==> src/rtl/mips_pkg.sv <==
// Shared encodings for the multi-cycle MIPS controller: opcodes, functs,
// FSM states and the datapath select codes.
package mips_pkg;

  localparam logic [5:0] OP_RTYPE = 6'h00;
  localparam logic [5:0] OP_J     = 6'h02;
  localparam logic [5:0] OP_BEQ   = 6'h04;
  localparam logic [5:0] OP_BNE   = 6'h05;
  localparam logic [5:0] OP_ADDI  = 6'h08;
  localparam logic [5:0] OP_SLTI  = 6'h0A;
  localparam logic [5:0] OP_ANDI  = 6'h0C;
  localparam logic [5:0] OP_ORI   = 6'h0D;
  localparam logic [5:0] OP_LUI   = 6'h0F;
  localparam logic [5:0] OP_LW    = 6'h23;
  localparam logic [5:0] OP_SW    = 6'h2B;

  localparam logic [5:0] FN_ADD  = 6'h20;
  localparam logic [5:0] FN_ADDU = 6'h21;
  localparam logic [5:0] FN_SUB  = 6'h22;
  localparam logic [5:0] FN_SUBU = 6'h23;
  localparam logic [5:0] FN_AND  = 6'h24;
  localparam logic [5:0] FN_OR   = 6'h25;
  localparam logic [5:0] FN_SLT  = 6'h2A;

  localparam logic [3:0] ALU_AND   = 4'd0;
  localparam logic [3:0] ALU_OR    = 4'd1;
  localparam logic [3:0] ALU_ADD   = 4'd2;
  localparam logic [3:0] ALU_SUB   = 4'd6;
  localparam logic [3:0] ALU_SLT   = 4'd7;
  localparam logic [3:0] ALU_PASSB = 4'd8;

  localparam logic [1:0] EXT_SIGN = 2'd0;
  localparam logic [1:0] EXT_ZERO = 2'd1;
  localparam logic [1:0] EXT_LUI  = 2'd2;

  localparam logic [1:0] SRCB_RT     = 2'd0;
  localparam logic [1:0] SRCB_FOUR   = 2'd1;
  localparam logic [1:0] SRCB_IMM    = 2'd2;
  localparam logic [1:0] SRCB_IMMSH2 = 2'd3;

  localparam logic [1:0] PC_ALU    = 2'd0;
  localparam logic [1:0] PC_ALUOUT = 2'd1;
  localparam logic [1:0] PC_JUMP   = 2'd2;

  typedef enum logic [3:0] {
    S_FETCH  = 4'd0,  S_DECODE = 4'd1,  S_MEMADR = 4'd2,  S_MEMRD  = 4'd3,
    S_MEMWB  = 4'd4,  S_MEMWR  = 4'd5,  S_EXR    = 4'd6,  S_RWB    = 4'd7,
    S_EXI    = 4'd8,  S_IWB    = 4'd9,  S_BRANCH = 4'd10, S_JUMP   = 4'd11,
    S_TRAP   = 4'd12
  } ctrlState;

endpackage

==> src/rtl/mips_multicycle_ctrl_if.sv <==
// Controller <-> datapath/memory signal bundle. master = controller side.
interface mips_multicycle_ctrl_if #(
  parameter int CNT_W = 32
);
  logic [5:0]       opcode;
  logic [5:0]       funct;
  logic             alu_zero;
  logic             mem_ready;
  logic             mem_read;
  logic             mem_write;
  logic             iord;
  logic             ir_write;
  logic             pc_en;
  logic [1:0]       pc_src;
  logic             reg_write;
  logic             reg_dst;
  logic             mem_to_reg;
  logic [1:0]       ext_sel;
  logic             alu_src_a;
  logic [1:0]       alu_src_b;
  logic [3:0]       alu_ctl;
  logic             illegal;
  logic [CNT_W-1:0] retired;

  modport master (
    input  opcode, funct, alu_zero, mem_ready,
    output mem_read, mem_write, iord, ir_write, pc_en, pc_src, reg_write,
           reg_dst, mem_to_reg, ext_sel, alu_src_a, alu_src_b, alu_ctl,
           illegal, retired
  );

  modport slave (
    output opcode, funct, alu_zero, mem_ready,
    input  mem_read, mem_write, iord, ir_write, pc_en, pc_src, reg_write,
           reg_dst, mem_to_reg, ext_sel, alu_src_a, alu_src_b, alu_ctl,
           illegal, retired
  );
endinterface

==> src/rtl/mips_alu_decode.sv <==
// Combinational ALU-operation and immediate-extension select for the current
// state, plus a flag telling whether an R-type funct is one we implement.
module mips_alu_decode
  import mips_pkg::*;
(
  input  ctrlState   state,
  input  logic [5:0] opcode,
  input  logic [5:0] funct,
  output logic [3:0] aluCtl,
  output logic [1:0] extSel,
  output logic       functOk
);

  logic [3:0] functAlu;

  always_comb begin
    functAlu = ALU_ADD;
    functOk  = 1'b1;
    case (funct)
      FN_ADD, FN_ADDU: functAlu = ALU_ADD;
      FN_SUB, FN_SUBU: functAlu = ALU_SUB;
      FN_AND:          functAlu = ALU_AND;
      FN_OR:           functAlu = ALU_OR;
      FN_SLT:          functAlu = ALU_SLT;
      default:         functOk  = 1'b0;
    endcase
  end

  // Address/target computations elsewhere all use add with a sign-extended immediate.
  always_comb begin
    aluCtl = ALU_ADD;
    extSel = EXT_SIGN;
    case (state)
      S_EXR:    aluCtl = functAlu;
      S_BRANCH: aluCtl = ALU_SUB;
      S_EXI: begin
        case (opcode)
          OP_SLTI: aluCtl = ALU_SLT;
          OP_ANDI: begin aluCtl = ALU_AND;   extSel = EXT_ZERO; end
          OP_ORI:  begin aluCtl = ALU_OR;    extSel = EXT_ZERO; end
          OP_LUI:  begin aluCtl = ALU_PASSB; extSel = EXT_LUI;  end
          default: aluCtl = ALU_ADD;
        endcase
      end
      default: aluCtl = ALU_ADD;
    endcase
  end

endmodule

==> src/rtl/mips_multicycle_ctrl.sv <==
// Multi-cycle MIPS main control FSM: state register, retired-instruction
// counter and per-state datapath select decode.
module mips_multicycle_ctrl
  import mips_pkg::*;
#(
  parameter int CNT_W = 32
) (
  input  logic                  clk,
  input  logic                  reset,
  mips_multicycle_ctrl_if.master bus
);

  ctrlState         stateReg, stateNext;
  logic [CNT_W-1:0] retiredReg;
  logic             retire;
  logic [3:0]       aluCtl;
  logic [1:0]       extSel;
  logic             functOk;
  logic             memRead, memWrite, iord, irWrite, pcEn;
  logic             regWrite, regDst, memToReg, aluSrcA;
  logic [1:0]       pcSrc, aluSrcB;

  mips_alu_decode u_aluDecode (
    .state   (stateReg),
    .opcode  (bus.opcode),
    .funct   (bus.funct),
    .aluCtl  (aluCtl),
    .extSel  (extSel),
    .functOk (functOk)
  );

  always_ff @(posedge clk or posedge reset) begin
    if (reset) begin
      stateReg   <= S_FETCH;
      retiredReg <= '0;
    end else begin
      stateReg <= stateNext;
      if (retire) retiredReg <= retiredReg + CNT_W'(1);
    end
  end

  always_comb begin
    stateNext = stateReg;
    memRead   = 1'b0;
    memWrite  = 1'b0;
    iord      = 1'b0;
    irWrite   = 1'b0;
    pcEn      = 1'b0;
    pcSrc     = PC_ALU;
    regWrite  = 1'b0;
    regDst    = 1'b0;
    memToReg  = 1'b0;
    aluSrcA   = 1'b0;
    aluSrcB   = SRCB_RT;
    case (stateReg)
      S_FETCH: begin
        memRead = 1'b1;
        aluSrcB = SRCB_FOUR;
        irWrite = bus.mem_ready;
        pcEn    = bus.mem_ready;
        if (bus.mem_ready) stateNext = S_DECODE;
      end
      S_DECODE: begin
        aluSrcB = SRCB_IMMSH2;
        case (bus.opcode)
          OP_LW, OP_SW:                             stateNext = S_MEMADR;
          OP_RTYPE:                                 stateNext = S_EXR;
          OP_ADDI, OP_SLTI, OP_ANDI, OP_ORI, OP_LUI: stateNext = S_EXI;
          OP_BEQ, OP_BNE:                           stateNext = S_BRANCH;
          OP_J:                                     stateNext = S_JUMP;
          default:                                  stateNext = S_TRAP;
        endcase
      end
      S_MEMADR: begin
        aluSrcA   = 1'b1;
        aluSrcB   = SRCB_IMM;
        stateNext = (bus.opcode == OP_LW) ? S_MEMRD : S_MEMWR;
      end
      S_MEMRD: begin
        memRead = 1'b1;
        iord    = 1'b1;
        if (bus.mem_ready) stateNext = S_MEMWB;
      end
      S_MEMWB: begin
        regWrite  = 1'b1;
        memToReg  = 1'b1;
        stateNext = S_FETCH;
      end
      S_MEMWR: begin
        memWrite = 1'b1;
        iord     = 1'b1;
        if (bus.mem_ready) stateNext = S_FETCH;
      end
      S_EXR: begin
        aluSrcA   = 1'b1;
        stateNext = functOk ? S_RWB : S_TRAP;
      end
      S_RWB: begin
        regWrite  = 1'b1;
        regDst    = 1'b1;
        stateNext = S_FETCH;
      end
      S_EXI: begin
        aluSrcA   = 1'b1;
        aluSrcB   = SRCB_IMM;
        stateNext = S_IWB;
      end
      S_IWB: begin
        regWrite  = 1'b1;
        stateNext = S_FETCH;
      end
      S_BRANCH: begin
        aluSrcA   = 1'b1;
        pcSrc     = PC_ALUOUT;
        pcEn      = (bus.opcode == OP_BEQ) ? bus.alu_zero : ~bus.alu_zero;
        stateNext = S_FETCH;
      end
      S_JUMP: begin
        pcSrc     = PC_JUMP;
        pcEn      = 1'b1;
        stateNext = S_FETCH;
      end
      default: stateNext = S_TRAP;
    endcase
    // FETCH is only ever re-entered from a completing state, so entry == retire.
    retire = (stateNext == S_FETCH) && (stateReg != S_FETCH);
  end

  // Write-type enables are held off while reset is asserted.
  assign bus.mem_read   = memRead;
  assign bus.mem_write  = memWrite & ~reset;
  assign bus.iord       = iord;
  assign bus.ir_write   = irWrite & ~reset;
  assign bus.pc_en      = pcEn & ~reset;
  assign bus.pc_src     = pcSrc;
  assign bus.reg_write  = regWrite & ~reset;
  assign bus.reg_dst    = regDst;
  assign bus.mem_to_reg = memToReg;
  assign bus.ext_sel    = extSel;
  assign bus.alu_src_a  = aluSrcA;
  assign bus.alu_src_b  = aluSrcB;
  assign bus.alu_ctl    = aluCtl;
  assign bus.illegal    = (stateReg == S_TRAP);
  assign bus.retired    = retiredReg;

endmodule
==> src/flat_wrapper.sv <==
// flat-port wrapper written by rule: the top's interface ports become plain ports
module mips_multicycle_ctrl_flat import mips_pkg::*;
#(
  parameter int CNT_W = 32
)
  (clk, reset, bus_opcode, bus_funct, bus_alu_zero, bus_mem_ready, bus_mem_read, bus_mem_write, bus_iord, bus_ir_write, bus_pc_en, bus_pc_src, bus_reg_write, bus_reg_dst, bus_mem_to_reg, bus_ext_sel, bus_alu_src_a, bus_alu_src_b, bus_alu_ctl, bus_illegal, bus_retired);
  mips_multicycle_ctrl_if #(.CNT_W(CNT_W)) bus_i ();
  input  logic clk;
  input  logic reset;
  input wire logic [$bits(bus_i.opcode)-1:0] bus_opcode;
  input wire logic [$bits(bus_i.funct)-1:0] bus_funct;
  input wire logic [$bits(bus_i.alu_zero)-1:0] bus_alu_zero;
  input wire logic [$bits(bus_i.mem_ready)-1:0] bus_mem_ready;
  output wire logic [$bits(bus_i.mem_read)-1:0] bus_mem_read;
  output wire logic [$bits(bus_i.mem_write)-1:0] bus_mem_write;
  output wire logic [$bits(bus_i.iord)-1:0] bus_iord;
  output wire logic [$bits(bus_i.ir_write)-1:0] bus_ir_write;
  output wire logic [$bits(bus_i.pc_en)-1:0] bus_pc_en;
  output wire logic [$bits(bus_i.pc_src)-1:0] bus_pc_src;
  output wire logic [$bits(bus_i.reg_write)-1:0] bus_reg_write;
  output wire logic [$bits(bus_i.reg_dst)-1:0] bus_reg_dst;
  output wire logic [$bits(bus_i.mem_to_reg)-1:0] bus_mem_to_reg;
  output wire logic [$bits(bus_i.ext_sel)-1:0] bus_ext_sel;
  output wire logic [$bits(bus_i.alu_src_a)-1:0] bus_alu_src_a;
  output wire logic [$bits(bus_i.alu_src_b)-1:0] bus_alu_src_b;
  output wire logic [$bits(bus_i.alu_ctl)-1:0] bus_alu_ctl;
  output wire logic [$bits(bus_i.illegal)-1:0] bus_illegal;
  output wire logic [$bits(bus_i.retired)-1:0] bus_retired;
  assign bus_i.opcode = bus_opcode;
  assign bus_i.funct = bus_funct;
  assign bus_i.alu_zero = bus_alu_zero;
  assign bus_i.mem_ready = bus_mem_ready;
  assign bus_mem_read = bus_i.mem_read;
  assign bus_mem_write = bus_i.mem_write;
  assign bus_iord = bus_i.iord;
  assign bus_ir_write = bus_i.ir_write;
  assign bus_pc_en = bus_i.pc_en;
  assign bus_pc_src = bus_i.pc_src;
  assign bus_reg_write = bus_i.reg_write;
  assign bus_reg_dst = bus_i.reg_dst;
  assign bus_mem_to_reg = bus_i.mem_to_reg;
  assign bus_ext_sel = bus_i.ext_sel;
  assign bus_alu_src_a = bus_i.alu_src_a;
  assign bus_alu_src_b = bus_i.alu_src_b;
  assign bus_alu_ctl = bus_i.alu_ctl;
  assign bus_illegal = bus_i.illegal;
  assign bus_retired = bus_i.retired;
  mips_multicycle_ctrl #(.CNT_W(CNT_W)) u_core (.clk(clk), .reset(reset), .bus(bus_i));
endmodule
==> config.mk <==
export PLATFORM = ihp-sg13g2
export DESIGN_NAME = mips_multicycle_ctrl_flat
export DESIGN_NICKNAME = d
export VERILOG_FILES = /design/src/rtl/mips_pkg.sv /design/src/rtl/mips_multicycle_ctrl_if.sv /design/src/rtl/mips_alu_decode.sv /design/src/rtl/mips_multicycle_ctrl.sv /design/src/flat_wrapper.sv
export SDC_FILE = /design/constraint.sdc
export NUM_CORES = 1
export LEC_CHECK = 0
export BUFFER_PORTS_ARGS = -buffer_cell sg13g2_buf_2
export CORE_MARGIN = 30
export CORE_UTILIZATION = 49
export DETAILED_ROUTE_END_ITERATION = 16
export PLACE_DENSITY = 0.8
export SYNTH_ARGS = -nofsm -noshare
export SYNTH_HDL_FRONTEND = slang
export SYNTH_SLANG_ARGS = --single-unit
export TNS_END_PERCENT = 1
==> constraint.sdc <==
create_clock -name clk -period 4.54 [get_ports clk]
set_input_delay 0.227 -clock clk [delete_from_list [all_inputs] [get_ports clk]]
set_output_delay 0.227 -clock clk [all_outputs]
set_load 0.005 [all_outputs]
==> metrics.csv, run 1 <==
metric,value,unit
clock.fmax,448.2,MHz
synth.cell_area,4137,um2
cts.htree.levels,3,
drive_gt1_frac,0.2353,
synth_nets,287,
ys_ff_latch,36,
critPathLaunchType,register,
cts_hold_buf,0,
hp-class,register to register,
coreArea,8274,um2
worstReg2RegStart,u_core.stateReg[1],
gr-usage-all-layers,0.05126,
slew_viol_final,0,
worst_slew_margin_rel,0.8674,
r2r_slack,2310,ps
cts.clk_slew.worst_paths,40,ps
multi_input_comb_area,2134,um2
p_int,0.6529,mW
final_nets,371,
worst_slack,2309,ps
die_area,23070,um2
routed_via_density,5.922,
min_from,u_core.bus.retired[31],
fin_crit_sh,0.4915,
cts_tree,built,
drt-total-wl,8861,um
grt_max_degree,9,
crit_start,u_core.stateReg[1],
fin_util,0.5928,
synth_xor_area_frac,0.1228,
power_per_cell_area,185.2,nW/um2
synth_commonest_cells,"dfrbpq_1 (36), nor2_1 (23), xnor2_1 (21)",
setup-tns-final,0,ps
yosys.area_share.simple,0.3105,
drtPass1Iterations,4,
dp_cells,344,
critPathMaxFanout,7,
worstPathArrival,2330,ps
period_needed,2231,ps
drt_iter0_drc,130,
fanout_violations,0,
cp.required,4630,ps
finalClockSkew,4.177,ps
synth_area_leader_cell,dfrbpq_1,
syn_to_final_growth,18.55,%
tightest_slew,332.6,ps
combPwrFrac,0.295,
setup_viol,0,
vdd_drop_max,0.001914,V
cts_buffer_depth,2,
n_fill_cell,458,
synthMuxAreaShare,0,
synthCells,271,
worstSkewPairLatency,220,ps
cts_buffers,9,
grt_pass1_vias,2107,
antenna_cells,0,
synth_compound_area_frac,0.08243,
synth.top_cells.by_area,"dfrbpq_1 (43%), xnor2_1 (7.4%), xor2_1 (4.9%)",
start_util,0.5000,
nWellTaps,0,
fp-row-count,24,
cts_resized,0,
synthFlopType,dfrbpq_1,
num_vias,2114,
yosys_warnings,1,
final_antenna_net_count,0,
root_buffer,buf_4,
wl_per_cell,24.82,um
synth_seq_area_share,0.4263,
total_power,0.9082,mW
endpoint_kind,register,
io_buffers,67,
final_hold_viol_count,0,
seqCellArea,1764,um2
die_y,151.9,um
cts_setup_buffers,0,
routabilityCongestion,0.5350,
grt_pass1_wl,13680,um
overflow,0,
seqPwrFrac,0.544,
dp_slack,2353,ps
maxCapViolations,0,
synth_comb_area_leader,simple AND/OR/NAND/NOR gates,
power_switching,0.2550,mW
critical_path_class,register to register,
synth.most_common_cell,dfrbpq_1,
numClockSinks,36,
status,completed,
clkPwrFrac,0.161,
ios,68,
avgSynthCellArea,15.27,um2
fin_cells,357,
dieWidth,151.9,um
hpwl,7409,um
p_leak,234.6,nW
switching_share,0.2808,
grt_setup_unrepaired,no,
yosys.area.top_type_share,0.4263,
antenna_found_initial,0,
drc,0,
synth.distinct_cells,29,
cell usage in the layout (no fill, tap or decap), types with 9 or more instances in the layout:
master	synthesis	final
dfrbpq_1	36	36
buf_4	2	9
inv_1	20	24
xor2_1	14	14
nand3_1	12	12
nand2_1	16	16
buf_2	3	67
nor2_1	23	23
nor2b_1	9	9
nor3_1	17	17
xnor2_1	21	21
a21oi_1	9	9
buf_1	7	19
nand4_1	10	10
o21ai_1	10	10
final timing paths:
path / to / cells after the start
hold reg to reg: u_core.bus.retired[31] / 1
hold / removal: u_core.bus.retired[31] / 1
min in group asynchronous: u_core.bus.retired[7] / 3
setup reg to reg: u_core.bus.retired[20] / 11
setup / recovery: u_core.bus.retired[20] / 11
max in group asynchronous: u_core.bus.retired[19] / 4
cell type report:
| class | instances | area share |
|---|---|---|
| Inverter | 20 | 0.02220 |
| Multi-Input combinational cell | 202 | 0.4351 |
| Timing Repair Buffer | 86 | 0.1521 |
| Clock inverter | 4 | 0.004440 |
| Clock buffer | 9 | 0.02664 |
| Sequential cell | 36 | 0.3596 |
registers in the layout, summed over array words and instances (netlist names):
register and cells:
u_core.stateReg 4, u_core.bus.retired 32
critical path, cell delays in order, from the launching register on:
cell and delay, ps:
dfrbpq_1 210, buf_1 120, buf_1 130, buf_1 140
nor2b_1 120, nand2_1 50, o21ai_1 90, nor4_1 290
nand3_1 350, buf_1 230, nor4_1 230, xor2_1 140
through the flow:
step | hold WS (ps) | area, um2
floorplan | 263.5 | 4137
global placement | 267.1 | 4752
detailed placement | 270.3 | 4752
CTS | 281.1 | 4904
global route | 292.3 | 4904
finish | 282.1 | 4904
power groups by stage:
| stage | clock, mW | sequential [mW] | combinational (mW) |
|---|---|---|---|
| after global placement | 0 | 0.498 | 0.265 |
| after detailed placement | 0 | 0.498 | 0.268 |
| after CTS | 0.150 | 0.494 | 0.269 |
| after floorplan | 0 | 0.489 | 0.186 |
| after global routing | 0.162 | 0.497 | 0.298 |
| final | 0.146 | 0.494 | 0.268 |
cell families after synthesis:
logic type / after synthesis
simple gates: 135
flops: 36
compound gates: 32
buf+inv: 33
xor+xnor: 35
metal layers:
layer / global-route usage / up-vias / routed length (um)
Metal5: 0 / - / 0
Metal4: 0 / 0 / 176
Metal2: 0.1288 / 945 / 4852
Metal3: 0.08150 / 43 / 3832
Metal1: - / 1126 / -
Power figures use the tool's default switching activity.
==> run 2, diff against run 1 <==
==> constraint.sdc (replaced) <==
create_clock -name clk -period 2.3 [get_ports clk]
set_input_delay 0.115 -clock clk [delete_from_list [all_inputs] [get_ports clk]]
set_output_delay 0.115 -clock clk [all_outputs]
set_load 0.005 [all_outputs]
==> run 2 against run 1 <==
Effect of this change:
- largest power group unchanged
- die area is the same
- design area is essentially flat
- non-clock buffer count is the same
- cell count is the same
- via count grew 1.3%
- routed wire length grew 5.4%
- first-iteration DRC count shrank 8.5%
- clock power grew 99%
- core utilization is essentially flat
- sequential cell count is the same
==> metrics.csv, run 2 (synthesis results as in run 1) <==
metric,value,unit,change
final_nets,371,,unchanged
clock.fmax,527.5,MHz,+18%
grt_max_degree,9,,unchanged
worstPathArrival,1980,ps,-350 ps
tightest_slew,280.3,ps,-52.29 ps
worst_slack,404.3,ps,-1904 ps
numClockSinks,36,,unchanged
nWellTaps,0,,unchanged
maxCapViolations,0,,unchanged
placed_area,4754,um2,about the same
drive_gt1_frac,0.2381,,+0.002801
overflow,0,,unchanged
cp.required,2380,ps,-2250 ps
route.metal3.wl,3794,um,-0.99%
cts_buffer_depth,2,,unchanged
slew_viol_final,0,,unchanged
fin_crit_sh,0.8242,,+0.3328
syn_to_final_growth,18.60,%,about the same
dr_wl_metal4,142,um,-19%
fp-row-count,24,,unchanged
setup_viol,0,,unchanged
cts_hold_buf,0,,unchanged
grt_pass1_wl,14470,um,+5.8%
routabilityCongestion,0.5346,,about the same
die_area,23070,um2,unchanged
critical_path_class,register to register,,
period_needed,1896,ps,-335.6 ps
wl_metal2,5400,um,+11%
critPathMaxFanout,8,,+1
critPathLaunchType,register,,
root_buffer,buf_4,,
drt-total-wl,9337,um,+5.4%
drtPass1Iterations,4,,unchanged
drc,0,,unchanged
start_util,0.5000,,unchanged
dieWidth,151.9,um,unchanged
fin_util,0.5930,,about the same
hpwl,7748,um,+4.6%
cts_tree,built,,
io_buffers,67,,unchanged
cts.htree.levels,3,,unchanged
dp_slack,400.4,ps,-1953 ps
grt_setup_unrepaired,no,,
coreArea,8274,um2,unchanged
fanout_violations,0,,unchanged
antenna_found_initial,0,,unchanged
fin_cells,357,,unchanged
cts_setup_buffers,0,,unchanged
finalInstanceArea,4906,um2,about the same
worstSkewPairLatency,220,ps,about the same
worst_slew_margin_rel,0.8882,,+0.02085
grt_pass1_vias,2170,,+3.0%
cts.clk_slew.worst_paths,40,ps,about the same
routed_via_density,6.000,,+1.3%
status,completed,,
wl_per_cell,26.15,um,+5.4%
gr-usage-all-layers,0.05434,,+0.003080
num_vias,2142,,+1.3%
final_antenna_net_count,0,,unchanged
cts_resized,0,,unchanged
setup-tns-final,0,ps,unchanged
endpoint_kind,register,,
layout_commonest_cell,buf_2,,
hp-class,input port to register,,
final_hold_viol_count,0,,unchanged
ios,68,,unchanged
power_per_cell_area,370.0,nW/um2,+100%
final_cell_mix,"buf_2 (68), dfrbpq_1 (36), inv_1 (24)",,
dp_cells,344,,unchanged
cts_buffers,9,,unchanged
vdd_drop_max,0.002888,V,+51%
finalClockSkew,7.623,ps,+3.447 ps
p_leak,231.8,nW,-1.2%
die_y,151.9,um,unchanged
antenna_cells,0,,unchanged
largest_reg_flops,32,,unchanged
drt_iter0_drc,119,,-8.5%
## run 2: cell types whose count changed in the layout (fill, tap and decap cells not counted)
cell	delta
buf_1	-1
buf_2	+1
## run 2: final timing paths
path / from / cells after the start / end / slack [ps]
min: bus_mem_ready / 4 / u_core.stateReg[0] / 240
max in group asynchronous: reset / 3 / u_core.bus.retired[4] / 1680
max reg2reg: u_core.stateReg[2] / 10 / u_core.bus.retired[18] / 400
max: u_core.stateReg[2] / 10 / u_core.bus.retired[18] / 400
min in group asynchronous: reset / 2 / u_core.bus.retired[26] / 310
min reg2reg: u_core.bus.retired[31] / 1 / u_core.bus.retired[31] / 280
## run 2: layer usage
metal	track usage	part of all wire	vias to the layer above
Metal3	0.08015	0.41	38
Metal1	-	-	1126
Metal2	0.1446	0.58	978
Metal4	0	0.015	0
Metal5	0	0	-
## run 2: final cells by class
| class | instances | area [um2] |
|---|---|---|
| Clock inverter | 4 | 21.77 |
| Fill cell | 467 | 3368 |
| Inverter | 20 | 108.9 |
| Clock buffer | 9 | 130.6 |
| Timing Repair Buffer | 86 | 747.5 |
| Multi-Input combinational cell | 202 | 2134 |
| Sequential cell | 36 | 1764 |
## run 2: stage by stage
stage                     power [mW]  hold WS [ps]
after floorplan                1.334         257.2
after global placement         1.513         266.6
after detailed placement       1.533         273.1
after CTS                      1.823         232.4
after global routing           1.912         247.8
final                          1.815         241.2
## run 2: power by group
part	internal [mW]	total (mW)	switching, mW
registers	0.924	0.977	0.0531
clock network	0.148	0.290	0.141
logic	0.225	0.549	0.324
## run 2: critical path, stage by stage (launching register included)
cell and delay [ps]:
dfrbpq_1 210, buf_1 140, buf_1 140, nor2b_1 60, a21oi_1 100, o21ai_1 60
a221oi_1 270, nand3_1 310, buf_2 210, nor3_2 120, xor2_1 140
==> run 3, diff against run 2 <==
--- a/config.mk
+++ b/config.mk
@@ -5,11 +5,12 @@
 export SDC_FILE = /design/constraint.sdc
 export NUM_CORES = 1
 export LEC_CHECK = 0
+export ABC_AREA = 1
 export BUFFER_PORTS_ARGS = -buffer_cell sg13g2_buf_2
 export CORE_MARGIN = 30
 export CORE_UTILIZATION = 49
 export DETAILED_ROUTE_END_ITERATION = 16
-export PLACE_DENSITY = 0.8
+export PLACE_DENSITY = 0.81
 export SYNTH_ARGS = -nofsm -noshare
 export SYNTH_HDL_FRONTEND = slang
 export SYNTH_SLANG_ARGS = --single-unit
==> constraint.sdc (replaced) <==
create_clock -name clk -period 1.88 [get_ports clk]
set_input_delay 0.094 -clock clk [delete_from_list [all_inputs] [get_ports clk]]
set_output_delay 0.094 -clock clk [all_outputs]
set_load 0.005 [all_outputs]
==> run 3 against run 2 <==
Effect of this change:
- maximum frequency is 10% higher
- synthesized cell count is 5.5% higher
- sequential power is 26% higher
- global-route usage is 0.25 points lower
- non-clock buffer count is 9 lower
- first-iteration DRC count is 2.5% higher
- critical path type unchanged
- largest cell class unchanged
- largest power group unchanged
==> metrics.csv, run 3 <==
metric,value,unit,change
critPathMaxFanout,7,,-1
r2r_slack,160,ps,-240 ps
synth_commonest_cells,"nand2_1 (54), nor2_1 (40), inv_1 (39)",,
critical_path_class,register to register,,
yosys.area.top_type_share,0.4473,,+0.02098
vdd_drop_max,0.003003,V,+4.0%
synth.top_cells.by_area,"dfrbpq_1 (45%), nand2_1 (9.9%), nor2_1 (7.4%)",,
worstSkewPairLatency,220,ps,about the same
drtPass1Iterations,4,,unchanged
coreArea,7762,um2,-6.2%
largest_reg_flops,32,,unchanged
die_area,22410,um2,-2.9%
die_y,149.7,um,-1.4%
cts_buffers,9,,unchanged
maxCapViolations,0,,unchanged
final_nets,388,,+4.6%
drive_gt1_frac,0.2701,,+0.03196
worstPathArrival,1810,ps,-170 ps
drt_iter0_drc,122,,+2.5%
avgSynthCellArea,13.79,um2,-9.7%
wl_per_cell,22.39,um,-14%
synth_compound_area_frac,0.03912,,-0.04331
setup_viol,0,,unchanged
cts_hold_buf,0,,unchanged
critPathLaunchType,register,,
drc,0,,unchanged
synth.distinct_cells,26,,-10%
cts.htree.levels,3,,unchanged
numClockSinks,36,,unchanged
synthFlopType,dfrbpq_1,,
dp_cells,358,,+4.1%
synthMuxAreaShare,0,,unchanged
grt_max_degree,9,,unchanged
fp-row-count,23,,-4.2%
power_per_cell_area,459.8,nW/um2,+24%
routabilityCongestion,0.5178,,-3.1%
cp.required,1980,ps,-400 ps
synth_area_leader_cell,dfrbpq_1,,
drt-total-wl,8373,um,-10%
tightest_slew,210.4,ps,-69.86 ps
grt_setup_unrepaired,yes,,
synth_seq_area_share,0.4473,,+0.02098
synth_xor_area_frac,0.09204,,-0.03077
worst_slew_margin_rel,0.9161,,+0.02786
antenna_found_initial,0,,unchanged
dieWidth,149.7,um,-1.4%
n_fill_cell,432,,-7.5%
syn_to_final_growth,20.57,%,
synth_nets,302,,+5.2%
finalClockSkew,4.268,ps,-3.355 ps
final_antenna_net_count,0,,unchanged
cts_tree,built,,
synth.most_common_cell,nand2_1,,
endpoint_kind,register,,
hpwl,7011,um,-9.5%
ios,68,,unchanged
antenna_cells,0,,unchanged
period_needed,1717,ps,-178.8 ps
routed_via_density,5.262,,-12%
gr-usage-all-layers,0.05182,,-0.002524
grt_pass1_vias,2002,,-7.7%
fin_cells,374,,+4.8%
clock.fmax,582.4,MHz,+10%
synth.cell_area,3943,um2,-4.7%
hp-class,input port to register,,
grt_pass1_wl,12940,um,-11%
fin_util,0.6124,,+0.01945
root_buffer,buf_4,,
ys_ff_latch,36,,unchanged
start_util,0.5079,,+0.007948
final_hold_viol_count,0,,unchanged
layout_commonest_cell,buf_2,,
fanout_violations,0,,unchanged
num_vias,1968,,-8.1%
fin_crit_sh,0.9133,,+0.08903
yosys.area_share.simple,0.3534,,+0.04289
io_buffers,67,,unchanged
cts_buffer_depth,2,,unchanged
synth_comb_area_leader,simple AND/OR/NAND/NOR gates,,
nWellTaps,0,,unchanged
status,completed,,
synthCells,286,,+5.5%
overflow,0,,unchanged
yosys_warnings,1,,unchanged
cts.clk_slew.worst_paths,40,ps,about the same
final_cell_mix,"buf_2 (68), nand2_1 (54), inv_1 (43)",,
p_leak,209.0,nW,-9.8%
worst_slack,163.1,ps,-241.2 ps
slew_viol_final,0,,unchanged
dp_slack,164.9,ps,-235.5 ps
run 3: path summary, 6_finish.rpt:
| path | endpoint | cells past startpoint | startpoint |
|---|---|---|---|
| max reg2reg | u_core.bus.retired[31] | 12 | u_core.stateReg[2] |
| max | u_core.bus.retired[31] | 12 | u_core.stateReg[2] |
| min in group asynchronous | u_core.stateReg[0] | 2 | reset |
| min reg2reg | u_core.bus.retired[31] | 1 | u_core.bus.retired[31] |
| max in group asynchronous | u_core.bus.retired[28] | 4 | reset |
| min | u_core.stateReg[2] | 5 | bus_opcode[3] |
run 3: cells by family (layout without fill, tap and decap cells):
logic type,count (synthesis),after routing
AO/OA/AOI/OAI,17,17
XOR/XNOR,25,25
buffers and inverters,44,132
flip-flops,36,36
AND/OR/NAND/NOR,164,164
run 3: per-stage QoR:
stage | TNS [ps] | hold slack [ps] | instance area, um2 | power (mW)
finish | 0 | 187.0 | 4754 | 2.186
global route | -100.1 | 205.3 | 4754 | 2.303
CTS | 0 | 183.5 | 4723 | 2.183
detailed placement | 0 | 272.5 | 4570 | 1.827
global placement | 0 | 268.8 | 4570 | 1.805
floorplan | 0 | 212.9 | 3943 | 1.617
run 3: what timing repair did:
item                                   in CTS  in global routing
resized for setup                           0                  1
setup endpoints to repair                   0                  7
setup buffers                               0                  3
endpoints found under the hold margin       0                  0
run 3: area by class of cell:
| class | count | area, um2 | share of cell area |
|---|---|---|---|
| clock buffers | 9 | 130.6 | 0.02748 |
| clock inverters | 4 | 21.77 | 0.004580 |
| inverters | 42 | 237.7 | 0.05000 |
| multi-input cells | 206 | 1911 | 0.4019 |
| flip-flops and latches | 36 | 1764 | 0.3710 |
| repair buffers | 77 | 689.5 | 0.1450 |
run 3: power by group:
group | switching, mW | total, mW | internal (mW)
logic | 0.343 | 0.604 | 0.261
clock network | 0.172 | 0.353 | 0.181
registers | 0.0702 | 1.23 | 1.16
run 3: per-layer routing:
layer   routed length, um  part of all wire  vias up  track usage
Metal1                  -                 -     1092            -
Metal2               5006              0.60      851       0.1425
Metal3               3261              0.39       25      0.07292
Metal4                105             0.013        0            0
Metal5                  0                 0        -            0
run 3: worst max-delay path: stages (launching register included):
cell and delay [ps]:
dfrbpq_1 270, nor2_2 100, nand2_1 80, nor2_1 50, nor3_1 130, nand2_1 70
nor2_1 100, nand3_1 110, nor2b_2 160, buf_1 110, nand3b_1 160, nor3_2 130
xor2_1 120
